File: src/rtl/symbol_pair_fifo.sv
// symbol_pair_fifo: packs a serial bit stream into 2-bit symbols (MSB first)
// and buffers them in a show-ahead FIFO feeding the 2-bit sequence detector.
module symbol_pair_fifo #(
    parameter int DEPTH  = 8,
    parameter int ADDR_W = 3
) (
    input  logic              clk,
    input  logic              rst,
    input  logic              BitIn,
    input  logic              BitValid,
    input  logic              Flush,
    output logic [1:0]        SymbolOut,
    output logic              SymbolValid,
    input  logic              SymbolReady,
    output logic [ADDR_W:0]   Level,
    output logic              PartialPending,
    output logic              Overflow
);

    typedef enum logic {
        EMPTY_HALF = 1'b0,
        HAVE_MSB   = 1'b1
    } pack_state_t;

    localparam logic [ADDR_W:0]   LVL_ZERO = '0;
    localparam logic [ADDR_W:0]   LVL_ONE  = (ADDR_W + 1)'(1);
    localparam logic [ADDR_W:0]   LVL_FULL = (ADDR_W + 1)'(DEPTH);
    localparam logic [ADDR_W-1:0] PTR_ONE  = ADDR_W'(1);

    pack_state_t       state_q, state_d;
    logic              half_q, half_d;
    logic              push_s;
    logic [1:0]        push_sym_s;

    logic [1:0]        mem_q [DEPTH];
    logic [ADDR_W-1:0] wr_ptr_q, wr_ptr_d;
    logic [ADDR_W-1:0] rd_ptr_q, rd_ptr_d;
    logic [ADDR_W:0]   level_q, level_d;
    logic              overflow_q, overflow_d;

    logic              pop_s;
    logic              full_s;
    logic              wr_en_s;

    // Packing FSM next state: Flush wins over BitValid and drops the held half.
    always_comb begin
        state_d    = state_q;
        half_d     = half_q;
        push_s     = 1'b0;
        push_sym_s = 2'b00;
        if (Flush) begin
            state_d = EMPTY_HALF;
        end else if (BitValid) begin
            case (state_q)
                EMPTY_HALF: begin
                    half_d  = BitIn;
                    state_d = HAVE_MSB;
                end
                HAVE_MSB: begin
                    push_s     = 1'b1;
                    push_sym_s = {half_q, BitIn};
                    state_d    = EMPTY_HALF;
                end
                default: begin
                    state_d = EMPTY_HALF;
                end
            endcase
        end else begin
            state_d = state_q;
        end
    end

    // Packing FSM state and held MSB registers.
    always_ff @(posedge clk) begin
        if (rst) begin
            state_q <= EMPTY_HALF;
            half_q  <= 1'b0;
        end else begin
            state_q <= state_d;
            half_q  <= half_d;
        end
    end

    // A pop frees a slot on the same edge, so push into a full FIFO is
    // accepted when it coincides with a pop.
    assign pop_s   = (level_q != LVL_ZERO) && SymbolReady;
    assign full_s  = (level_q == LVL_FULL);
    assign wr_en_s = push_s && (!full_s || pop_s);

    // FIFO bookkeeping next state: pointers, explicit level, sticky overflow.
    always_comb begin
        wr_ptr_d   = wr_ptr_q;
        rd_ptr_d   = rd_ptr_q;
        level_d    = level_q;
        overflow_d = overflow_q;
        if (wr_en_s) begin
            wr_ptr_d = wr_ptr_q + PTR_ONE;
        end else begin
            wr_ptr_d = wr_ptr_q;
        end
        if (pop_s) begin
            rd_ptr_d = rd_ptr_q + PTR_ONE;
        end else begin
            rd_ptr_d = rd_ptr_q;
        end
        case ({wr_en_s, pop_s})
            2'b10:   level_d = level_q + LVL_ONE;
            2'b01:   level_d = level_q - LVL_ONE;
            default: level_d = level_q;
        endcase
        if (push_s && full_s && !pop_s) begin
            overflow_d = 1'b1;
        end else begin
            overflow_d = overflow_q;
        end
    end

    // FIFO bookkeeping registers.
    always_ff @(posedge clk) begin
        if (rst) begin
            wr_ptr_q   <= '0;
            rd_ptr_q   <= '0;
            level_q    <= '0;
            overflow_q <= 1'b0;
        end else begin
            wr_ptr_q   <= wr_ptr_d;
            rd_ptr_q   <= rd_ptr_d;
            level_q    <= level_d;
            overflow_q <= overflow_d;
        end
    end

    // Symbol storage; cleared on reset so no stale symbol survives it.
    always_ff @(posedge clk) begin
        if (rst) begin
            for (int i = 0; i < DEPTH; i++) begin
                mem_q[i] <= 2'b00;
            end
        end else if (wr_en_s) begin
            mem_q[wr_ptr_q] <= push_sym_s;
        end else begin
            mem_q[wr_ptr_q] <= mem_q[wr_ptr_q];
        end
    end

    // Show-ahead head of FIFO, forced to zero while empty.
    always_comb begin
        if (level_q != LVL_ZERO) begin
            SymbolOut = mem_q[rd_ptr_q];
        end else begin
            SymbolOut = 2'b00;
        end
    end

    assign SymbolValid    = (level_q != LVL_ZERO);
    assign Level          = level_q;
    assign PartialPending = (state_q == HAVE_MSB);
    assign Overflow       = overflow_q;

endmodule

File: config.mk
export PLATFORM = asap7
export DESIGN_NAME = symbol_pair_fifo
export DESIGN_NICKNAME = d
export VERILOG_FILES = /design/src/rtl/symbol_pair_fifo.sv
export SDC_FILE = /design/constraint.sdc
export NUM_CORES = 1
export LEC_CHECK = 0
export BUFFER_PORTS_ARGS = -buffer_cell BUFx2_ASAP7_75t_R
export CORE_UTILIZATION = 55
export CORNER = TC
export CTS_CLUSTER_SIZE = 12
export DETAILED_ROUTE_END_ITERATION = 12
export GPL_ROUTABILITY_DRIVEN = 0
export HOLD_SLACK_MARGIN = 12.0
export PLACE_DENSITY_LB_ADDON = 0.12
export SLEW_MARGIN = 0
export SYNTH_ARGS = -nofsm -noshare
export SYNTH_HDL_FRONTEND = slang
export SYNTH_SLANG_ARGS = --single-unit
File: constraint.sdc
# times in ps, capacitances in fF
create_clock -name clk -period 570 [get_ports clk]
set_clock_uncertainty 10 [all_clocks]
set_input_delay 28.5 -clock clk [delete_from_list [all_inputs] [get_ports clk]]
set_output_delay 28.5 -clock clk [all_outputs]
set_load 2 [all_outputs]
==> flow_summary_export.csv, run 1 <==
group,metric,value,unit
setup_path,crit_required,610,ps
yosys,synth_xor_area_frac,0.0194,
drt,ant_nets,0,
pwr,leakage,26.0,nW
drt,wl_m3,207,um
setup_path,critical_path_class,"reg2reg",
final_layout,syn2layout_area_growth,12.5,%
yosys,ys.warnings.count,1,
timing,maxSlewViolCount,0,
min_path,holdPathStages,3,
yosys,postSynthAreaPerCell,0.128,um2
setup_path,crit_path_end_kind,"flip-flop",
yosys,synth_compound_area_frac,0.235,
drt,routed_wl,420,um
final_layout,final_nets,222,
yosys,synth_comb_area_leader,"simple AND/OR/NAND/NOR gates",
setup_path,path_cells,"AND4x2 -> OR2x6 -> OR2x6 -> INVx8 -> FAx1 -> OR3x1 -> NOR2x1 -> OR5x2",
floorplanning,initial_utilization,0.575,
timing,finalCritPeriodShare,0.592,
setup_path,cp_max_fo,7,
clock_tree,clk_pin_slew,30,ps
job,max-cap-violations,0,
min_path,hold_class,"in2reg",
timing,fmax,2970,MHz
timing,relSlewSlack,0.583,
final_layout,mostFrequentLayoutCell,"DFFHQNx1",
yosys,synth_area,24.8,um2
pwr,powerDensity,6520,nW/um2
clock_tree,htree_levels,2,
placed_design,place.port_buffers,14,
floorplanning,die_h,8.71,um
timing,fin_setup_tns,0,ps
clock_tree,clock_latency,52,ps
drt,via_per_inst,6.53,
setup_path,crit_path_frequent_cell,"OR2x6",
drt,drtPass1Iterations,4,
setup_path,critPathMaxStageDelay,79,ps
placed_design,hpwl,306,um
drt,wl_m2,172,um
grt,grt-ovfl-total,0,
timing,finalSetupViolations,0,
floorplanning,die_w,8.71,um
floorplanning,io_pins,15,
setup_path,crit_path_start_kind,"flip-flop",
floorplanning,coreArea,43.0,um2
setup_path,ff2ff_setup_slack,233,ps
setup_path,crit_family,"simple AND/OR/NAND/NOR gates",
setup_path,slowest_stage,"DFFHQNx1",
min_path,hold_end,"Level[0]$_SDFFE_PP0P_",
yosys,synthAdderAreaFrac,0.00824,
setup_path,rr_endpoint,"Level[2]$_SDFFE_PP0P_",
clock_tree,cts_buffers,5,
timing,fin_crit,337,ps
clock_tree,cts_resized,0,
yosys,syn-instance-count,194,
drt,wl_m4,30,um
clock_tree,cts_tree,"built",
timing,hold_ws,22.7,ps
setup_path,r2r-start,"Level[0]$_SDFFE_PP0P_",
clock_tree,clk_path_buf_depth,2,
timing,hold_violations,0,
floorplanning,fp.dieArea,75.8,um2
drt,route.detailed.drc,0,
clock_tree,clock_sinks,32,
drt,wl_per_cell,1.59,um
setup_path,crit_arrival,377,ps
yosys,ys_ff_latch,32,
setup_path,cp_num_buf_inv,1,
yosys,synth-simple-area-share,0.280,
setup_path,reg2regPathDepth,8,
grt,grt_max_degree,21,
clock_tree,clk_root_buffer_cell,"BUFx2",
clock_tree,postCtsHoldBufs,8,
final_layout,most-common-layout-cells,"32 x DFFHQNx1, 28 x BUFx2, 27 x INVx1",
yosys,synthDistinctLibCells,29,
drt,drtIter0Drc,24,
grt,globalRouteTotalUtil,0.0716,
status,outcome,"finished clean",
final_layout,diodes,0,
pwr,ir_worst_vdd,0.00119,V
drt,vias,1724,
clock_tree,cts_setup_buffers,0,
floorplanning,rows,24,
grt,grt_pass1_vias,1686,
yosys,synth.yosys.seq_area_share,0.377,
timing,rsz0062_at_grt,"no",
min_path,min_from,"rst",
final_layout,drive_gt1_frac,0.333,
yosys,syn_nets,201,
timing,worst_pin_slew,134,ps
grt,grt_pass1_wl,705,um
-- per-stage QoR --
step,utilization,area (um2),power (mW),setup slack (ps),instances
4_1_cts,0.647,27.9,0.182,235,264
5_1_grt,0.647,27.9,0.187,225,264
3_5_place_dp,0.617,26.6,0.142,238,248
2_1_floorplan,-,24.8,0.134,253,194
6_report,0.647,27.9,0.182,233,264
3_3_place_gp,0.617,26.6,0.141,249,248
-- worst max-delay path by stage --
stage	depth (start not counted)	slack, ps	end	start
after floorplan	8	253	Level[2]$_SDFFE_PP0P_	Level[0]$_SDFFE_PP0P_
after global placement	8	249	Level[2]$_SDFFE_PP0P_	Level[0]$_SDFFE_PP0P_
after detailed placement	8	238	Level[2]$_SDFFE_PP0P_	Level[0]$_SDFFE_PP0P_
after CTS	8	235	Level[2]$_SDFFE_PP0P_	Level[0]$_SDFFE_PP0P_
after global routing	8	225	Level[2]$_SDFFE_PP0P_	Level[0]$_SDFFE_PP0P_
final	8	233	Level[2]$_SDFFE_PP0P_	Level[0]$_SDFFE_PP0P_
-- state kept, by name, indices dropped and copies added (netlist names), named ones only --
signal	count
mem_q	16
Level	4
half_q	1
wr_ptr_q	3
rd_ptr_q	3
Overflow	1
PartialPending	1
-- cell usage after synthesis (all sizes together) --
cell type / n / area share
BUF: 8 / 0.025
NOR2: 5 / 0.018
DFFHQN: 32 / 0.38
OA21: 5 / 0.021
XNOR2: 1 / 0.0065
FA: 1 / 0.0082
AOI211: 11 / 0.078
AND5: 1 / 0.0047
OR4: 1 / 0.0047
AND2: 11 / 0.039
AOI21: 6 / 0.028
OR2: 3 / 0.018
OAI21: 2 / 0.0094
AO21: 12 / 0.042
AND4: 3 / 0.014
XOR2: 2 / 0.013
OR3: 12 / 0.042
INV: 29 / 0.056
NAND2: 16 / 0.057
OA211: 12 / 0.057
OR5: 3 / 0.015
AND3: 18 / 0.068
-- layer usage --
layer,global-route usage,vias up,share of wire
M7,0,-,0
M6,0,0,0
M5,0.0204,0,0.019
M4,0.0281,12,0.071
M3,0.146,78,0.49
M2,0.152,929,0.41
M1,-,705,-
-- area by class of cell --
class / count / area [um2]
fillers: 227 / 15.2
multi-input cells: 125 / 13.4
flip-flops and latches: 32 / 9.33
repair buffers: 22 / 1.60
well taps: 48 / 1.40
inverters: 29 / 1.39
clock buffers: 7 / 0.642
clock inverters: 1 / 0.0729
-- power by group --
part	switching (mW)	leakage [nW]	internal [mW]	total (mW)
clock	0.0233	0.793	0.0187	0.0419
sequential	0.00959	7.02	0.0741	0.0837
combinational	0.0286	18.1	0.0275	0.0562
-- worst register-to-register path, stage delays in order, from the launching register on --
cell	delay (ps)
DFFHQNx1	79
AND4x2	51
OR2x6	27
OR2x6	25
INVx8	9
FAx1	37
OR3x1	33
NOR2x1	12
OR5x2	54
-- cell families (layout without fill, tap and decap cells) --
group | Yosys count | after routing
flops | 32 | 32
fa+ha+maj | 1 | 1
compound gates | 48 | 48
buf+inv | 37 | 59
simple gates | 73 | 73
xor+xnor | 3 | 3
Note: power is estimated with default switching activity, not from simulation.
==> inputs of run 2 (changes only) <==
--- a/config.mk
+++ b/config.mk
@@ -6,7 +6,7 @@
 export NUM_CORES = 1
 export LEC_CHECK = 0
 export BUFFER_PORTS_ARGS = -buffer_cell BUFx2_ASAP7_75t_R
-export CORE_UTILIZATION = 55
+export CORE_UTILIZATION = 53
 export CORNER = TC
 export CTS_CLUSTER_SIZE = 12
 export DETAILED_ROUTE_END_ITERATION = 12
==> constraint.sdc (replaced) <==
# times in ps, capacitances in fF
create_clock -name clk -period 295 [get_ports clk]
set_clock_uncertainty 10 [all_clocks]
set_input_delay 14.75 -clock clk [delete_from_list [all_inputs] [get_ports clk]]
set_output_delay 14.75 -clock clk [all_outputs]
set_load 2 [all_outputs]
==> run 2 against run 1 <==
Effect of this change:
- the flow now finishes with violations (setup timing)
- combinational power rose to 2.6 times the previous value
- non-clock buffer count rose by 18
- clock power increased by 68%
- global-route usage up 0.057 points
- sequential power increased by 77%
- critical path type unchanged
==> flow_summary_export.csv, run 2 (synthesized netlist as in run 1, its figures left out) <==
group,metric,value,unit
setup_path,cp_num_buf_inv,1,
final_layout,fillerInstances,247,
final_layout,final_nets,240,
drt,wl_per_cell,1.50,um
setup_path,crit_path_start_kind,"flip-flop",
clock_tree,cts_tree,"built",
timing,fin_crit,297,ps
setup_path,crit_path_frequent_cell,"OR2x6",
drt,vias,1758,
clock_tree,clk_pin_slew,28,ps
timing,fmax,3360,MHz
timing,finalCritPeriodShare,1.01,
timing,maxSlewViolCount,0,
final_layout,regMostFlops,"mem_q",
placed_design,hpwl,335,um
timing,hold_ws,14.7,ps
setup_path,path_cells,"AND4x2 -> OR2x6 -> OR2x6 -> INVx8 -> FAx1 -> OR3x1 -> NOR2x1 -> OR5x2",
timing,rsz0062_at_grt,"yes",
floorplanning,rows,25,
status,violations,"setup timing",
clock_tree,clock_sinks,32,
setup_path,ff2ff_setup_slack,-2,ps
grt,grt_max_degree,17,
grt,grt_pass1_wl,718,um
setup_path,crit_family,"simple AND/OR/NAND/NOR gates",
drt,ant_nets,0,
setup_path,slowest_stage,"DFFHQNx1",
placed_design,placedCellCount,264,
status,outcome,"finished with violations",
drt,drtIter0Drc,54,
setup_path,cp_max_fo,4,
clock_tree,clk_path_buf_depth,2,
drt,drtPass1Iterations,2,
clock_tree,htree_levels,2,
setup_path,crit_path_end_kind,"flip-flop",
floorplanning,coreArea,45.9,um2
drt,route.detailed.drc,0,
floorplanning,die_w,8.83,um
final_layout,syn2layout_area_growth,19.0,%
drt,routed_wl,425,um
final_layout,final-seq-area,9.33,um2
clock_tree,clock_latency,50,ps
min_path,hold_class,"in2reg",
setup_path,crit_arrival,336,ps
floorplanning,die_h,8.83,um
grt,globalRouteTotalUtil,0.0722,
job,max-cap-violations,0,
grt,grt-ovfl-total,0,
final_layout,largest_reg_flops,16,
clock_tree,clk_root_buffer_cell,"BUFx2",
timing,relSlewSlack,0.768,
final_layout,drive_gt1_frac,0.393,
setup_path,critical_path_class,"reg2reg",
placed_design,place.port_buffers,14,
setup_path,critPathMaxStageDelay,59,ps
timing,finalSetupViolations,1,
pwr,powerDensity,12300,nW/um2
floorplanning,fp.dieArea,78.0,um2
timing,hold_violations,0,
pwr,ir_worst_vdd,0.00279,V
final_layout,mostFrequentLayoutCell,"DFFHQNx1",
timing,setup_ws,-2.48,ps
timing,worst_pin_slew,74.4,ps
drt,via_per_inst,6.19,
final_layout,fin_cells,284,
final_layout,multi_input_area,13.5,um2
pwr,leakage,29.1,nW
grt,grt_pass1_vias,1718,
final_layout,diodes,0,
clock_tree,cts_buffers,5,
setup_path,crit_required,333,ps
floorplanning,io_pins,15,
floorplanning,initial_utilization,0.539,
final_layout,most-common-layout-cells,"32 x DFFHQNx1, 30 x BUFx2, 27 x INVx1",
-- run 2: stage by stage --
step / util / setup TNS (ps) / setup slack [ps] / total power, mW / instance area [um2]
after floorplan: - / -20.8 / -20.5 / 0.258 / 24.8
after global placement: 0.606 / 0 / 3.05 / 0.289 / 27.8
after detailed placement: 0.606 / -5.30 / -5.30 / 0.291 / 27.8
after CTS: 0.636 / 0 / 0.347 / 0.359 / 29.2
after global routing: 0.641 / -7.99 / -7.99 / 0.374 / 29.5
final: 0.641 / -2.48 / -2.48 / 0.364 / 29.5
-- run 2: final cells by class --
class | count | area share
timing repair buffer | 40 | 0.108
sequential | 32 | 0.317
inverter | 29 | 0.0470
tap | 50 | 0.0495
clock buffer | 8 | 0.0213
multi-input combinational | 125 | 0.457
-- run 2: path summary, 6_finish.rpt --
kind,startpoint,end,cells after the start
max,Level[1]$_SDFFE_PP0P_,Level[2]$_SDFFE_PP0P_,8
min,BitValid,PartialPending$_SDFFE_PP0P_,5
max reg2reg,Level[1]$_SDFFE_PP0P_,Level[2]$_SDFFE_PP0P_,8
min reg2reg,rd_ptr_q[0]$_SDFFE_PP0P_,flip-flop,2
-- run 2: worst min-delay path, stage by stage --
cell,delay [ps]
BUFx2,17
XOR2x2,23
OR3x1,14
BUFx2,16
INVx1,6
-- run 2: metal layers --
layer	track usage	part of all wire	routed length, um	up-vias
M1	-	-	-	741
M2	0.143	0.37	159	933
M3	0.157	0.53	226	74
M4	0.0282	0.068	29	10
M5	0.0195	0.021	9	0
M6	0	0	0	0
M7	0	0	0	-
-- run 2: what timing repair did --
action | CTS | global route
setup endpoints to repair | 1 | 7
setup buffers | 1 | 2
endpoints found under the hold margin | 16 | 0
gates resized for setup | 0 | 4
pin swaps | 2 | 5
hold buffers | 9 | 0
-- run 2: where the power goes --
part           switching, mW  internal, mW  total, mW  leakage [nW]
sequential           0.00482         0.143      0.148          7.02
clock                 0.0403        0.0300     0.0702         0.614
combinational         0.0743        0.0712      0.145          21.4
==> inputs of run 3 (changes only) <==
--- a/config.mk
+++ b/config.mk
@@ -12,7 +12,7 @@
 export DETAILED_ROUTE_END_ITERATION = 12
 export GPL_ROUTABILITY_DRIVEN = 0
 export HOLD_SLACK_MARGIN = 12.0
-export PLACE_DENSITY_LB_ADDON = 0.12
+export PLACE_DENSITY = 0.76
 export SLEW_MARGIN = 0
 export SYNTH_ARGS = -nofsm -noshare
 export SYNTH_HDL_FRONTEND = slang
==> run 3 against run 2 <==
Effect of this change:
- the run still ends with setup timing unresolved
- highest routed layer unchanged
- sequential cell count is the same
- count of clock-buffer cells in the layout unchanged
- routed wire length rose by 0.47%
- worst hold slack got worse by 0.13 ps
- die area is the same
- first-iteration DRC count decreased by 67%
- fmax about the same
- register-to-register slack barely moved
==> flow_summary_export.csv, run 3 (synthesized netlist as in run 1, its figures left out) <==
group,metric,value,unit
drt,wl_m4,30,um
placed_design,placedCellCount,264,
drt,ant_nets,0,
job,max-cap-violations,0,
floorplanning,die_w,8.83,um
setup_path,r2r-start,"Level[0]$_SDFFE_PP0P_",
drt,wl_m3,235,um
clock_tree,cts_tree,"built",
placed_design,pre_cts_slack,-5.26,ps
timing,fin_crit,297,ps
floorplanning,io_pins,15,
setup_path,reg2regPathDepth,8,
floorplanning,die_h,8.83,um
grt,grt-ovfl-total,0,
setup_path,crit_required,334,ps
final_layout,syn2layout_area_growth,19.4,%
final_layout,regMostFlops,"mem_q",
drt,vias,1780,
drt,routed_wl,427,um
min_path,min_from,"BitValid",
clock_tree,clk_root_buffer_cell,"BUFx2",
timing,rsz0062_at_grt,"yes",
setup_path,rr_endpoint,"Level[2]$_SDFFE_PP0P_",
drt,drtIter0Drc,18,
floorplanning,coreArea,45.9,um2
final_layout,drive_gt1_frac,0.398,
final_layout,multi_input_area,13.5,um2
drt,route.detailed.drc,0,
grt,grt_pass1_wl,749,um
floorplanning,rows,25,
timing,relSlewSlack,0.795,
status,outcome,"finished with violations",
grt,grt_max_degree,17,
timing,finalSetupViolations,1,
final_layout,largest_reg_flops,16,
placed_design,place.port_buffers,14,
timing,worst_pin_slew,65.6,ps
setup_path,crit_path_end_kind,"flip-flop",
placed_design,hpwl,331,um
clock_tree,clock_sinks,32,
clock_tree,clock_latency,50,ps
floorplanning,fp.dieArea,78.0,um2
drt,wl_m2,154,um
setup_path,crit_path_start_kind,"flip-flop",
drt,maxUsedRoutingLayer,"M5",
grt,globalRouteTotalUtil,0.0738,
drt,via_per_inst,6.22,
setup_path,ff2ff_setup_slack,-2,ps
drt,wl_per_cell,1.49,um
final_layout,final_nets,242,
setup_path,cp_max_fo,4,
min_path,holdPathStages,5,
grt,grt_pass1_vias,1743,
pwr,leakage,29.1,nW
pwr,ir_worst_vdd,0.00243,V
drt,drtPass1Iterations,3,
clock_tree,htree_levels,2,
status,violations,"setup timing",
timing,setup_ws,-2.46,ps
min_path,hold_class,"in2reg",
clock_tree,clk_pin_slew,30,ps
floorplanning,initial_utilization,0.539,
clock_tree,cts_buffers,5,
setup_path,critical_path_class,"reg2reg",
pwr,powerDensity,12300,nW/um2
timing,fmax,3360,MHz
final_layout,fin_cells,286,
final_layout,final-seq-area,9.33,um2
final_layout,diodes,0,
timing,hold_violations,0,
timing,fin_setup_tns,-2.46,ps
min_path,hold_end,"PartialPending$_SDFFE_PP0P_",
clock_tree,clk_path_buf_depth,2,
setup_path,crit_arrival,337,ps
timing,maxSlewViolCount,0,
final_layout,fillerInstances,230,
timing,finalCritPeriodShare,1.01,
final_layout,most-common-layout-cells,"32 x DFFHQNx1, 32 x BUFx2, 27 x INVx1",
-- run 3: cell count changes in the layout (fill, tap and decap cells not counted) --
cell,previous run,this run
BUFx3,16,17
BUFx2,30,32
BUFx5,1,0
-- run 3: report_power, final --
part,switching [mW],internal [mW]
registers,0.00478,0.143
logic,0.0738,0.0707
clock network,0.0416,0.0300
-- run 3: layout make-up --
type                    instances  share of cell area
flip-flops and latches         32               0.316
multi-input cells             125               0.455
well taps                      50              0.0493
clock buffers                   8              0.0212
repair buffers                 42               0.112
inverters                      29              0.0468
-- run 3: worst max-delay path by stage --
| stage | to | slack [ps] | startpoint | cells past startpoint |
|---|---|---|---|---|
| after floorplan | Level[2]$_SDFFE_PP0P_ | -21 | Level[0]$_SDFFE_PP0P_ | 8 |
| final | Level[2]$_SDFFE_PP0P_ | -2 | Level[0]$_SDFFE_PP0P_ | 8 |
| after global placement | Level[2]$_SDFFE_PP0P_ | 2 | Level[2]$_SDFFE_PP0P_ | 8 |
| after CTS | Level[2]$_SDFFE_PP0P_ | -2 | Level[2]$_SDFFE_PP0P_ | 8 |
| after detailed placement | Level[2]$_SDFFE_PP0P_ | -5 | Level[2]$_SDFFE_PP0P_ | 8 |
| after global routing | Level[2]$_SDFFE_PP0P_ | -11 | Level[2]$_SDFFE_PP0P_ | 8 |
-- run 3: worst max-delay path, cell delays in order, from the launching register on --
cell,delay [ps]
DFFHQNx1,59
AND4x2,41
OR2x6,23
OR2x6,24
INVx8,7
FAx1,35
OR3x1,31
NOR2x1,12
OR5x2,54
-- run 3: routing by layer --
metal | vias up | GRT usage
M2 | 956 | 0.145
M6 | 0 | 0
M5 | 0 | 0.0184
M7 | - | 0
M4 | 9 | 0.0266
M1 | 745 | -
M3 | 70 | 0.165
-- run 3: through the flow --
step,hold slack [ps],utilization,instance area [um2],power (mW)
2_1_floorplan,11.8,-,24.8,0.258
3_3_place_gp,32.5,0.606,27.8,0.289
3_5_place_dp,34.8,0.606,27.8,0.291
4_1_cts,12.4,0.643,29.5,0.364
5_1_grt,14.0,0.644,29.6,0.375
6_report,14.6,0.644,29.6,0.364
-- run 3: what timing repair did --
action | 4_1_cts | 5_1_grt
hold endpoints to repair | 15 | 0
setup buffers | 3 | 0
endpoints found under the setup margin | 1 | 5
hold buffers | 11 | 0
gates resized for setup | 0 | 2
pin swaps | 5 | 1
gates cloned | 0 | 0
